==> src/rtl/uart_rx_fifo.sv <==
// Receive-side byte FIFO behind the UART receiver: edge-detects the receiver's
// done/err levels, queues one byte per done pulse, and exposes a FWFT read port.
module uart_rx_fifo #(
  parameter int DEPTH_LOG2 = 4
) (
  input  logic                  clk,
  input  logic                  rst_n,
  input  logic                  clear,
  input  logic                  clr_status,
  input  logic                  rx_done,
  input  logic                  rx_err,
  input  logic [7:0]            rx_data,
  output logic [7:0]            rd_data,
  output logic                  rd_valid,
  input  logic                  rd_ready,
  output logic [DEPTH_LOG2:0]   level,
  output logic                  full,
  output logic                  overrun,
  output logic [7:0]            err_count
);

  localparam int unsigned DEPTH = 1 << DEPTH_LOG2;
  localparam logic [DEPTH_LOG2:0] LEVEL_FULL = (DEPTH_LOG2 + 1)'(DEPTH);

  logic [7:0]            mem [DEPTH];
  logic [DEPTH_LOG2-1:0] wp;
  logic [DEPTH_LOG2-1:0] rp;
  logic                  done_q;
  logic                  err_q;
  logic                  push_req;
  logic                  err_rise;
  logic                  pop;
  logic                  push;
  logic                  drop;

  assign full     = (level == LEVEL_FULL);
  assign rd_valid = (level != '0);
  assign rd_data  = rd_valid ? mem[rp] : '0;

  // Edge registers reset high so a pulse already asserted at reset release is ignored.
  assign push_req = rx_done & ~done_q;
  assign err_rise = rx_err & ~err_q;
  assign pop      = rd_valid & rd_ready;
  assign push     = push_req & (~full | pop);
  assign drop     = push_req & full & ~pop;

  always_ff @(posedge clk) begin
    if (push && !clear) begin
      mem[wp] <= rx_data;
    end
  end

  always_ff @(posedge clk or negedge rst_n) begin
    if (!rst_n) begin
      done_q <= 1'b1;
      err_q  <= 1'b1;
    end else begin
      done_q <= rx_done;
      err_q  <= rx_err;
    end
  end

  always_ff @(posedge clk or negedge rst_n) begin
    if (!rst_n) begin
      wp    <= '0;
      rp    <= '0;
      level <= '0;
    end else if (clear) begin
      wp    <= '0;
      rp    <= '0;
      level <= '0;
    end else begin
      if (push) begin
        wp <= wp + 1'b1;
      end
      if (pop) begin
        rp <= rp + 1'b1;
      end
      if (push && !pop) begin
        level <= level + 1'b1;
      end else if (pop && !push) begin
        level <= level - 1'b1;
      end
    end
  end

  always_ff @(posedge clk or negedge rst_n) begin
    if (!rst_n) begin
      overrun   <= 1'b0;
      err_count <= '0;
    end else if (clr_status) begin
      overrun   <= 1'b0;
      err_count <= '0;
    end else begin
      if (drop) begin
        overrun <= 1'b1;
      end
      if (err_rise && err_count != 8'hFF) begin
        err_count <= err_count + 1'b1;
      end
    end
  end

endmodule

==> config.mk <==
export PLATFORM = ihp-sg13g2
export DESIGN_NAME = uart_rx_fifo
export DESIGN_NICKNAME = d
export VERILOG_FILES = /design/src/rtl/uart_rx_fifo.sv
export SDC_FILE = /design/constraint.sdc
export NUM_CORES = 1
export LEC_CHECK = 0
export CAP_MARGIN = 20
export CORE_UTILIZATION = 55
export DETAILED_ROUTE_END_ITERATION = 10
export DONT_BUFFER_PORTS = 1
export PLACE_DENSITY = 0.74
export SYNTH_ARGS = -nofsm -noshare
export SYNTH_HDL_FRONTEND = slang
export SYNTH_SLANG_ARGS = --single-unit
==> constraint.sdc <==
create_clock -name clk -period 3.65 [get_ports clk]
set_input_delay 0.5475 -clock clk [delete_from_list [all_inputs] [get_ports clk]]
set_output_delay 0.5475 -clock clk [all_outputs]
set_load 0.03 [all_outputs]
Word-level counts from Yosys, hierarchy flattened
Memory sizes are Yosys's and may differ from the RTL's.
Cells that the tools add are included.
{"block": "op_classes", "addsub": 5, "n_eq_ne": 2, "mux": 14, "bitwise_logic": 11, "n_reduce_logical": 13}
{"operator": "$mux 8", "count": 3}
{"operator": "$mux 4", "count": 4}
{"operator": "$mux 5", "count": 3}
{"operator": "$add 4x1->4 const B", "count": 2}
{"operator": "$add 8x1->8 const B", "count": 1}
{"operator": "$ne 8x8->1 const B", "count": 1}
{"operator": "$reduce_bool 2->1", "count": 4}
{"operator": "$and 1x1->1", "count": 6}
{"operator": "$add 5x1->5 const B", "count": 1}
{"operator": "$eq 5x5->1 const B", "count": 1}
{"operator": "$reduce_bool 5->1", "count": 1}
{"operator": "$sub 5x1->5 const B", "count": 1}
{"operator": "$logic_and 1x1->1", "count": 4}
{"operator": "$mux 1", "count": 4}
{"operator": "$not 1->1", "count": 4}
{"operator": "$logic_not 1->1", "count": 3}
{"operator": "$reduce_bool 3->1", "count": 1}
{"operator": "$or 1x1->1", "count": 1}
{"block": "totals", "regBits": 24, "ramBits": 128, "inputBits": 15, "output_inout_bits": 24, "elab_cells": 53, "memories": 1}
{"memory": "mem", "words": 16, "word_bits": 8, "rd": 1, "rd_clocked_by_memory_dff": 0, "wr": 1, "line": "25", "text": "logic [7:0] mem [DEPTH];"}

Depth between registers and ports, before layout
Gate-level depths: netlist of the first run.
{"block": "depth", "depth_word": 9, "mapped_depth": 9, "depth_no_buf": 4}

Worst setup path before layout of the first run
No wires, ideal clock.
{"block": "synth_path", "kind": "register -> output", "start": "reg rp[2]", "end": "out rd_data[0]", "arrival_ns": 1.064, "required_ns": 3.102, "setup_slack_ns": 2.038, "stages_incl_launch_ff": 7, "path_buffers": 3, "path_cell_list": "dfrbpq_1 buf_2 buf_2 buf_2 mux4_1 o21ai_1 a21oi_1"}
{"block": "synth_between", "elab_chain_cells": 2}
{"element": "start: declaration", "line": "27", "text": "logic [DEPTH_LOG2-1:0] rp;"}
{"element": "start signal: assignment", "line": "77", "text": "rp <= rp + 1'b1;"}
{"element": "$mem_v2 16x8"}
{"element": "$mux 8", "line": "38", "text": "assign rd_data = rd_valid ? mem[rp] : '0;"}
{"element": "end: declaration", "line": "13", "text": "output logic [7:0] rd_data,"}
No other way between the ends.

Worst setup path in the final report of the first run
{"block": "layout_path", "start": "reg rp[3]", "end": "out rd_data[0]"}
The elaborated chain is that of the path after synthesis.

==> impl_metrics.py, run 1 <==
metrics = {
    "run_status": {
        "status": "complete, but fails checks",
        "violations": "fanout limit",
    },
    "cts": {
        "clock-sinks": 152,
        "cts_resized": 0,
        "cts_max_path_buffers": 3,
        "htreeDepth": 5,
        "clock_latency_ps": 370,
        "numCtsBuffers": 49,
        "path_clk_slew_ps": 20,
        "holdBufCountCts": 0,
        "clockRootBuffer": "buf_8",
        "cts_tree": "built",
        "postCtsSetupBuffers": 0,
    },
    "synth": {
        "synth_seq_cells": 152,
        "ys_warn_count": 1,
        "synth_area_leaders": "dfrbpq_1 (55%), mux2_1 (19%), mux4_1 (8.9%)",
        "yosysTopAreaCellShare": 0.545,
        "synth.avg_cell_area_um2": 24.3,
        "synth_top_flop_cell": "dfrbpq_1",
        "synth_common_cells": "dfrbpq_1 (152), mux2_1 (144), mux4_1 (32)",
        "postSynthCellCount": 561,
        "netlist-cell-type-count": 35,
        "yosysTopAreaCell": "dfrbpq_1",
        "ys_seq_area_frac": 0.545,
        "netlist_area_mm2": 0.0137,
        "synth.most_common_cell": "dfrbpq_1",
    },
    "floorplan": {
        "die_h_um": 193,
        "initial_core_util": 0.561,
        "ioPinCount": 39,
        "core_area_mm2": 0.0243,
        "taps": 0,
        "num_rows": 41,
        "die_area_mm2": 0.0371,
        "dieWidth_um": 193,
    },
    "finish": {
        "instances_no_fill": 708,
        "syn_to_final_growth_pct": 13.8,
        "nets": 717,
        "final_util": 0.639,
        "drive_gt1_frac": 0.0791,
        "finalInstanceArea_mm2": 0.0155,
        "num_antenna_cells": 0,
    },
    "route": {
        "wire_per_inst_um": 30.9,
        "dr_total_vias": 4495,
        "dr.pass1.iters": 4,
        "drt-initial-drc-count": 164,
        "drc": 0,
        "drt-total-wl_um": 21900,
        "viasPerCell": 6.35,
        "ant_nets": 0,
    },
    "setup_path": {
        "critical-path-top-delay-family": "buffers and inverters",
        "slowest_delay_ps": 320,
        "cp.required_ps": 3100,
        "r2r.worst_path.cells": 5,
        "cp_max_fo": 8,
        "cp-end-kind": "output pin",
        "crit_type": "reg -> out",
        "cp-start-kind": "flop",
        "cp_slowest_cell": "dfrbpq_1",
        "crit_arrival_ps": 1930,
        "worstSetupPathDepth": 6,
        "crit_chain": "buf_1 -> buf_1 -> mux4_1 -> mux2_1 -> o21ai_1 -> a21oi_1",
        "path_common_cell": "buf_1",
        "worst-path-buf-inv": 2,
    },
    "global_route": {
        "grt_max_degree": 25,
        "grt_pass1_wl_um": 34300,
        "grt-ovfl-total": 0,
        "grt_pass1_vias": 4827,
        "antenna_found_initial": 0,
        "grt_use_total": 0.0824,
    },
    "timing": {
        "final.setup.tns_ps": 0,
        "slew_headroom": 0.603,
        "skew_ps": 6.03,
        "drv_fanout": 1,
        "worst_pin_slew_ps": 995,
        "rsz0062_at_grt": "no",
        "drv_slew": 0,
        "fin_crit_ps": 2470,
        "whs_ps": 226,
        "finalHoldViolCount": 0,
        "setup_violations": 0,
        "timing.final.crit_share": 0.678,
        "timing.fmax_mhz": 404,
    },
    "power": {
        "leakage_nw": 656,
        "p_per_area_mw_per_mm2": 311,
        "ir_drop_mv": 2.48,
    },
    "place": {
        "place.port_buffers": 0,
        "hpwl_um": 15200,
        "dpl.cell_count": 651,
        "gp_congestion": 0.482,
        "dpl-instance-area_mm2": 0.0140,
    },
    "hold_path": {
        "hold_path.class": "in -> reg",
        "hold_path_depth": 1,
    },
    "job": {
        "max_cap_viol_count": 0,
    },
}
==> report_power, final <==
part           internal (mW)  switching (mW)  total, mW
clock network           1.30           0.571       1.88
logic                  0.278           0.261      0.539
registers               2.36          0.0554       2.41
==> cell families after synthesis <==
logic type,after synthesis,synth area share
AOI/OAI and AO/OA,45,0.0308
xor gates and xnor gates,4,0.00425
buffers and inverters,71,0.0599
DFF,152,0.545
muxes,176,0.281
other,1,0.000531
and+or+nand+nor,112,0.0785
==> routing by layer <==
layer   wire [um]  part of all wire  global-route usage  up-vias
Metal3      10100              0.46               0.135       56
Metal1          -                 -                   -     2327
Metal4        356             0.016                   0        0
Metal2      11400              0.52               0.201     2112
Metal5          0                 0                   0        -
==> worst reg2reg max path, delay by kind of cell (launching register included) <==
family                 cells  stage delay (ps)
AND/OR/NAND/NOR            3             1050
flip-flops                 1              330
multiplexers               1              330
buffers and inverters      1              130
==> cell type report <==
class / count / area (um2)
sequential: 152 / 7450
clock buffer: 49 / 1500
tie: 128 / 929
fill: 1111 / 8790
timing repair buffer: 24 / 176
multi-input combinational: 337 / 5380
clock inverter: 8 / 43.5
inverter: 10 / 54.4
==> layout by cell type (no fill, tap or decap), types with 2 or more instances in the layout <==
master    instances
nor3_1           19
o21ai_1          21
nor4_1            3
dfrbpq_1        152
inv_1            18
buf_1            23
a21oi_1          21
tiehi           128
a21o_1            2
buf_16           16
nor2_1           16
and2_1            4
xnor2_1           3
mux2_1          144
nand2_1          12
nand4_1           5
or2_1             2
buf_8            33
nand2b_1         11
nand3_1           9
nor3_2            3
or3_1             7
nand3b_1          3
nor2b_1          12
mux4_1           32
==> sequential cells by signal (all words and copies together) (netlist names) <==
signal     count
rp             4
level          5
err_count      8
done_q         1
err_q          1
wp             4
overrun        1
mem          128
==> worst paths after layout <==
kind / from / slack, ps / end
worst max-delay path: rp[3] / 1180 / rd_data[0]
worst min-delay path: rx_err / 230 / err_q
worst max register to register: level[2] / 1690 / mem[6][6]
worst min register to register: mem[3][7] / 310 / mem[3][7]
max in group asynchronous: rst_n / 3340 / rp[1]
min in group asynchronous: rst_n / 280 / err_count[3]
==> stage by stage <==
step / total power [mW] / setup WS, ps
2_1_floorplan: 2.92 / 2040
3_3_place_gp: 2.96 / 1520
3_5_place_dp: 2.97 / 1520
4_1_cts: 4.85 / 1120
5_1_grt: 4.97 / 1020
6_report: 4.83 / 1180
Note: power is estimated with default switching activity, not from simulation.
==> run 2, diff against run 1 <==
clock period = 2.5 ns   (was 3.65 ns; I/O delays follow)
==> impl_metrics.py, run 2 (same netlist as run 1, synthesis figures left out) <==
metrics = {
    "run_status": {
        "status": "complete, but fails checks",
        "violations": "fanout limit",
    },
    "power": {
        "swShare": 0.184,
        "power_frac_clock": 0.389,
        "p_seq_frac": 0.498,
        "ir_drop_mv": 3.98,
        "switchingPower_mw": 1.30,
        "p_per_area_mw_per_mm2": 452,
        "combPwrFrac": 0.114,
        "leakage_nw": 651,
        "cellInternalPower_mw": 5.75,
    },
    "place": {
        "place.port_buffers": 0,
        "hpwl_um": 15500,
        "dpl-instance-area_mm2": 0.0140,
        "dpl.cell_count": 659,
        "gp_congestion": 0.484,
    },
    "timing": {
        "final.setup.tns_ps": 0,
        "finalHoldViolCount": 0,
        "timing.final.crit_share": 0.878,
        "timing.fmax_mhz": 456,
        "skew_ps": 8.29,
        "rsz0062_at_grt": "no",
        "slew_headroom": 0.800,
        "worst_pin_slew_ps": 501,
        "drv_slew": 0,
        "drv_fanout": 1,
        "setup_violations": 0,
        "fin_crit_ps": 2190,
    },
    "cts": {
        "path_clk_slew_ps": 30,
        "postCtsSetupBuffers": 0,
        "clock_latency_ps": 370,
        "cts_tree": "built",
        "cts_max_path_buffers": 3,
        "numCtsBuffers": 49,
        "clockRootBuffer": "buf_8",
        "clock-sinks": 152,
        "holdBufCountCts": 0,
        "htreeDepth": 5,
        "cts_resized": 0,
    },
    "setup_path": {
        "crit_chain": "nor4_2 -> buf_1 -> nand2_1 -> buf_1 -> o21ai_1 -> a21oi_1",
        "path_common_cell": "buf_1",
        "cp-end-kind": "output pin",
        "crit_arrival_ps": 1820,
        "cp_max_fo": 8,
        "cp-start-kind": "flop",
        "cp_slowest_cell": "dfrbpq_1",
        "cp.required_ps": 2120,
        "crit_type": "reg -> out",
        "slowest_delay_ps": 280,
    },
    "floorplan": {
        "die_area_mm2": 0.0371,
        "initial_core_util": 0.561,
        "core_area_mm2": 0.0243,
        "dieWidth_um": 193,
        "die_h_um": 193,
        "num_rows": 41,
        "ioPinCount": 39,
        "taps": 0,
    },
    "route": {
        "dr.pass1.iters": 4,
        "drc": 0,
        "viasPerCell": 6.27,
        "wire_per_inst_um": 31.1,
        "drt-initial-drc-count": 252,
        "dr_total_vias": 4487,
        "ant_nets": 0,
        "drt-total-wl_um": 22300,
    },
    "global_route": {
        "grt_use_total": 0.0837,
        "antenna_found_initial": 0,
        "grt_max_degree": 25,
        "grt_pass1_wl_um": 34700,
        "grt_pass1_vias": 4780,
        "grt-ovfl-total": 0,
    },
    "finish": {
        "finalInstanceArea_mm2": 0.0156,
        "largest_register_ffs": 128,
        "layout_common_cells": "dfrbpq_1 (152), mux2_1 (144), tiehi (128)",
        "syn_to_final_growth_pct": 14.2,
        "regMostFlops": "mem",
        "layout_commonest_cell": "dfrbpq_1",
        "multi_input_area_mm2": 0.00538,
        "nFillCells": 1105,
        "reg.largest.list": "mem x128, err_count x8, level x5",
        "drive_gt1_frac": 0.0796,
        "nets": 725,
        "num_antenna_cells": 0,
        "register_area_mm2": 0.00745,
        "instances_no_fill": 716,
    },
    "hold_path": {
        "hold_path.class": "in -> reg",
    },
    "job": {
        "max_cap_viol_count": 0,
    },
}
==> run 2: changes by cell type in the layout (fill, tap and decap cells not counted) <==
cell / before / now
buf_2: 1 / 2
buf_1: 23 / 30
==> run 2: path summary, 6_finish.rpt <==
path	start	endpoint	slack, ps	cells after the start
worst max register to register	level[2]	mem[3][3]	750	6
min in group asynchronous	rst_n	err_count[3]	100	0
worst min register to register	mem[2][2]	mem[2][2]	310	1
worst min-delay path	rx_err	err_q	50	1
worst max-delay path	level[2]	rd_data[4]	310	6
max in group asynchronous	rst_n	rp[2]	2370	0
==> run 2: layer usage <==
metal	wire length, um	up-vias	global-route usage
Metal2	12000	2049	0.208
Metal5	12	-	0
Metal3	9840	92	0.134
Metal1	-	2344	-
Metal4	472	2	0
==> run 2: layout make-up <==
cell class / count / area share
clock buffers: 49 / 0.0964
clock inverters: 8 / 0.00279
inverters: 10 / 0.00349
multi-input cells: 337 / 0.345
flip-flops and latches: 152 / 0.477
tie cells: 128 / 0.0596
repair buffers: 32 / 0.0151
==> run 2: worst max-delay path, delay by kind of cell, from the launching register on <==
family,cells,cell delay (ps)
AND/OR/NAND/NOR,2,510
buffers and inverters,2,430
flip-flops,1,280
AO/OA/AOI/OAI,2,230
==> run 2: power by group through the flow <==
stage / Combinational (mW) / Clock [mW] / Sequential (mW)
finish: 0.802 / 2.74 / 3.51
global route: 0.872 / 2.87 / 3.52
CTS: 0.813 / 2.76 / 3.51
detailed placement: 0.808 / 0 / 3.54
global placement: 0.799 / 0 / 3.53
floorplan: 0.751 / 0 / 3.52
==> run 2: metrics by stage <==
step	hold slack, ps	power [mW]	utilization	worst slack, ps
finish	48.1	7.05	0.641	305
global route	9.34	7.26	0.641	65.6
CTS	27.6	7.08	0.641	250
detailed placement	309	4.34	0.578	650
global placement	308	4.33	0.578	691
floorplan	298	4.27	-	1060
==> run 3, diff against run 2 <==
CORE_MARGIN = 20   (was default)
==> impl_metrics.py, run 3 (same netlist as run 1, synthesis figures left out) <==
metrics = {
    "run_status": {
        "status": "complete, but fails checks",
        "violations": "fanout limit",
    },
    "cts": {
        "clockRootBuffer": "buf_8",
        "postCtsSetupBuffers": 0,
        "path_clk_slew_ps": 20,
        "cts_max_path_buffers": 3,
        "htreeDepth": 5,
        "holdBufCountCts": 0,
        "clock_latency_ps": 370,
        "cts_resized": 0,
        "clock-sinks": 152,
        "numCtsBuffers": 49,
        "cts_tree": "built",
    },
    "power": {
        "leakage_nw": 621,
        "ir_drop_mv": 15.4,
        "p_per_area_mw_per_mm2": 454,
    },
    "timing": {
        "skew_ps": 4.40,
        "final.setup.tns_ps": 0,
        "finalHoldViolCount": 0,
        "fin_crit_ps": 2130,
        "worst_pin_slew_ps": 1060,
        "rsz0062_at_grt": "no",
        "timing.final.crit_share": 0.853,
        "timing.fmax_mhz": 469,
        "drv_slew": 0,
        "setup_violations": 0,
        "slew_headroom": 0.579,
        "drv_fanout": 1,
    },
    "route": {
        "drc": 0,
        "dr.pass1.iters": 4,
        "wire_per_inst_um": 31.1,
        "viasPerCell": 6.32,
        "drt-initial-drc-count": 233,
        "dr_total_vias": 4510,
        "drt-total-wl_um": 22200,
        "ant_nets": 0,
    },
    "floorplan": {
        "num_rows": 40,
        "initial_core_util": 0.575,
        "ioPinCount": 39,
        "die_h_um": 198,
        "core_area_mm2": 0.0237,
        "die_area_mm2": 0.0390,
        "dieWidth_um": 198,
        "taps": 0,
    },
    "setup_path": {
        "cp-end-kind": "output pin",
        "cp-start-kind": "flop",
        "r2r-start": "level[3]",
        "cp.required_ps": 2120,
        "cp_max_fo": 7,
        "crit_type": "reg -> out",
        "rrSetupSlack_ps": 550,
        "r2r.worst_path.cells": 5,
        "crit_arrival_ps": 1760,
        "r2r_end": "mem[15][1]",
    },
    "finish": {
        "layout_common_cells": "dfrbpq_1 (152), mux2_1 (144), tiehi (128)",
        "regMostFlops": "mem",
        "nFillCells": 1036,
        "syn_to_final_growth_pct": 14.2,
        "nets": 723,
        "layout_commonest_cell": "dfrbpq_1",
        "drive_gt1_frac": 0.0826,
        "num_antenna_cells": 0,
        "reg.largest.list": "mem x128, err_count x8, level x5",
        "largest_register_ffs": 128,
        "final_util": 0.657,
    },
    "job": {
        "max_cap_viol_count": 0,
    },
    "global_route": {
        "grt-ovfl-total": 0,
        "grt_use_total": 0.0771,
        "grt_pass1_wl_um": 34200,
        "grt_pass1_vias": 4722,
        "antenna_found_initial": 0,
        "grt_max_degree": 25,
    },
    "place": {
        "gp_congestion": 0.491,
        "place.port_buffers": 0,
        "hpwl_um": 15400,
    },
    "hold_path": {
        "whs_endpoint": "err_q",
        "worstHoldStart": "rx_err",
        "hold_path_depth": 1,
        "hold_path.class": "in -> reg",
    },
}
## run 3: changes by cell type in the layout (fill, tap and decap cells not counted)
cell,previous run,this run
buf_1,30,26
buf_2,2,3
buf_4,0,1
## run 3: how the worst max path moves through the flow
| stage | startpoint | to | slack [ps] | cells past startpoint |
|---|---|---|---|---|
| 5_1_grt | rp[3] | rd_data[2] | 210 | 6 |
| 3_5_place_dp | clear | mem[2][0] | 490 | 4 |
| 3_3_place_gp | clear | mem[2][4] | 550 | 4 |
| 6_report | rp[3] | rd_data[2] | 370 | 6 |
| 4_1_cts | rp[3] | rd_data[2] | 290 | 6 |
| 2_1_floorplan | rp[2] | rd_data[0] | 1060 | 6 |
## run 3: area by class of cell
| cell class | instances | area (um2) | share of cell area |
|---|---|---|---|
| Clock buffer | 49 | 1500 | 0.0965 |
| Clock inverter | 8 | 43.5 | 0.00279 |
| Inverter | 10 | 54.4 | 0.00349 |
| Multi-Input combinational cell | 337 | 5380 | 0.345 |
| Sequential cell | 152 | 7450 | 0.478 |
| Tie cell | 128 | 929 | 0.0596 |
| Timing Repair Buffer | 30 | 230 | 0.0148 |
## run 3: worst max-delay path, stage by stage, from the launching register on
cell and delay, ps:
dfrbpq_1 260, buf_1 200, buf_2 210, mux4_1 270, mux2_1 130, o21ai_1 140, a21oi_1 170
## run 3: metrics by stage
step	worst slack, ps	total power, mW	instances	cell area [um2]	hold WS, ps
detailed placement	494	4.36	657	14000	310
finish	368	7.08	714	15600	56.3
global placement	545	4.35	657	14000	308
global route	208	7.28	714	15600	25.4
floorplan	1060	4.27	688	14600	298
CTS	294	7.11	714	15600	24.9
## run 3: per-layer routing
metal	GRT usage	wire, um
Metal4	0	372
Metal3	0.124	9810
Metal5	0	0
Metal2	0.192	12000
## run 3: power by group
part / total, mW / internal, mW / switching (mW)
logic: 0.819 / 0.417 / 0.401
registers: 3.51 / 3.44 / 0.0737
clock network: 2.75 / 1.90 / 0.844
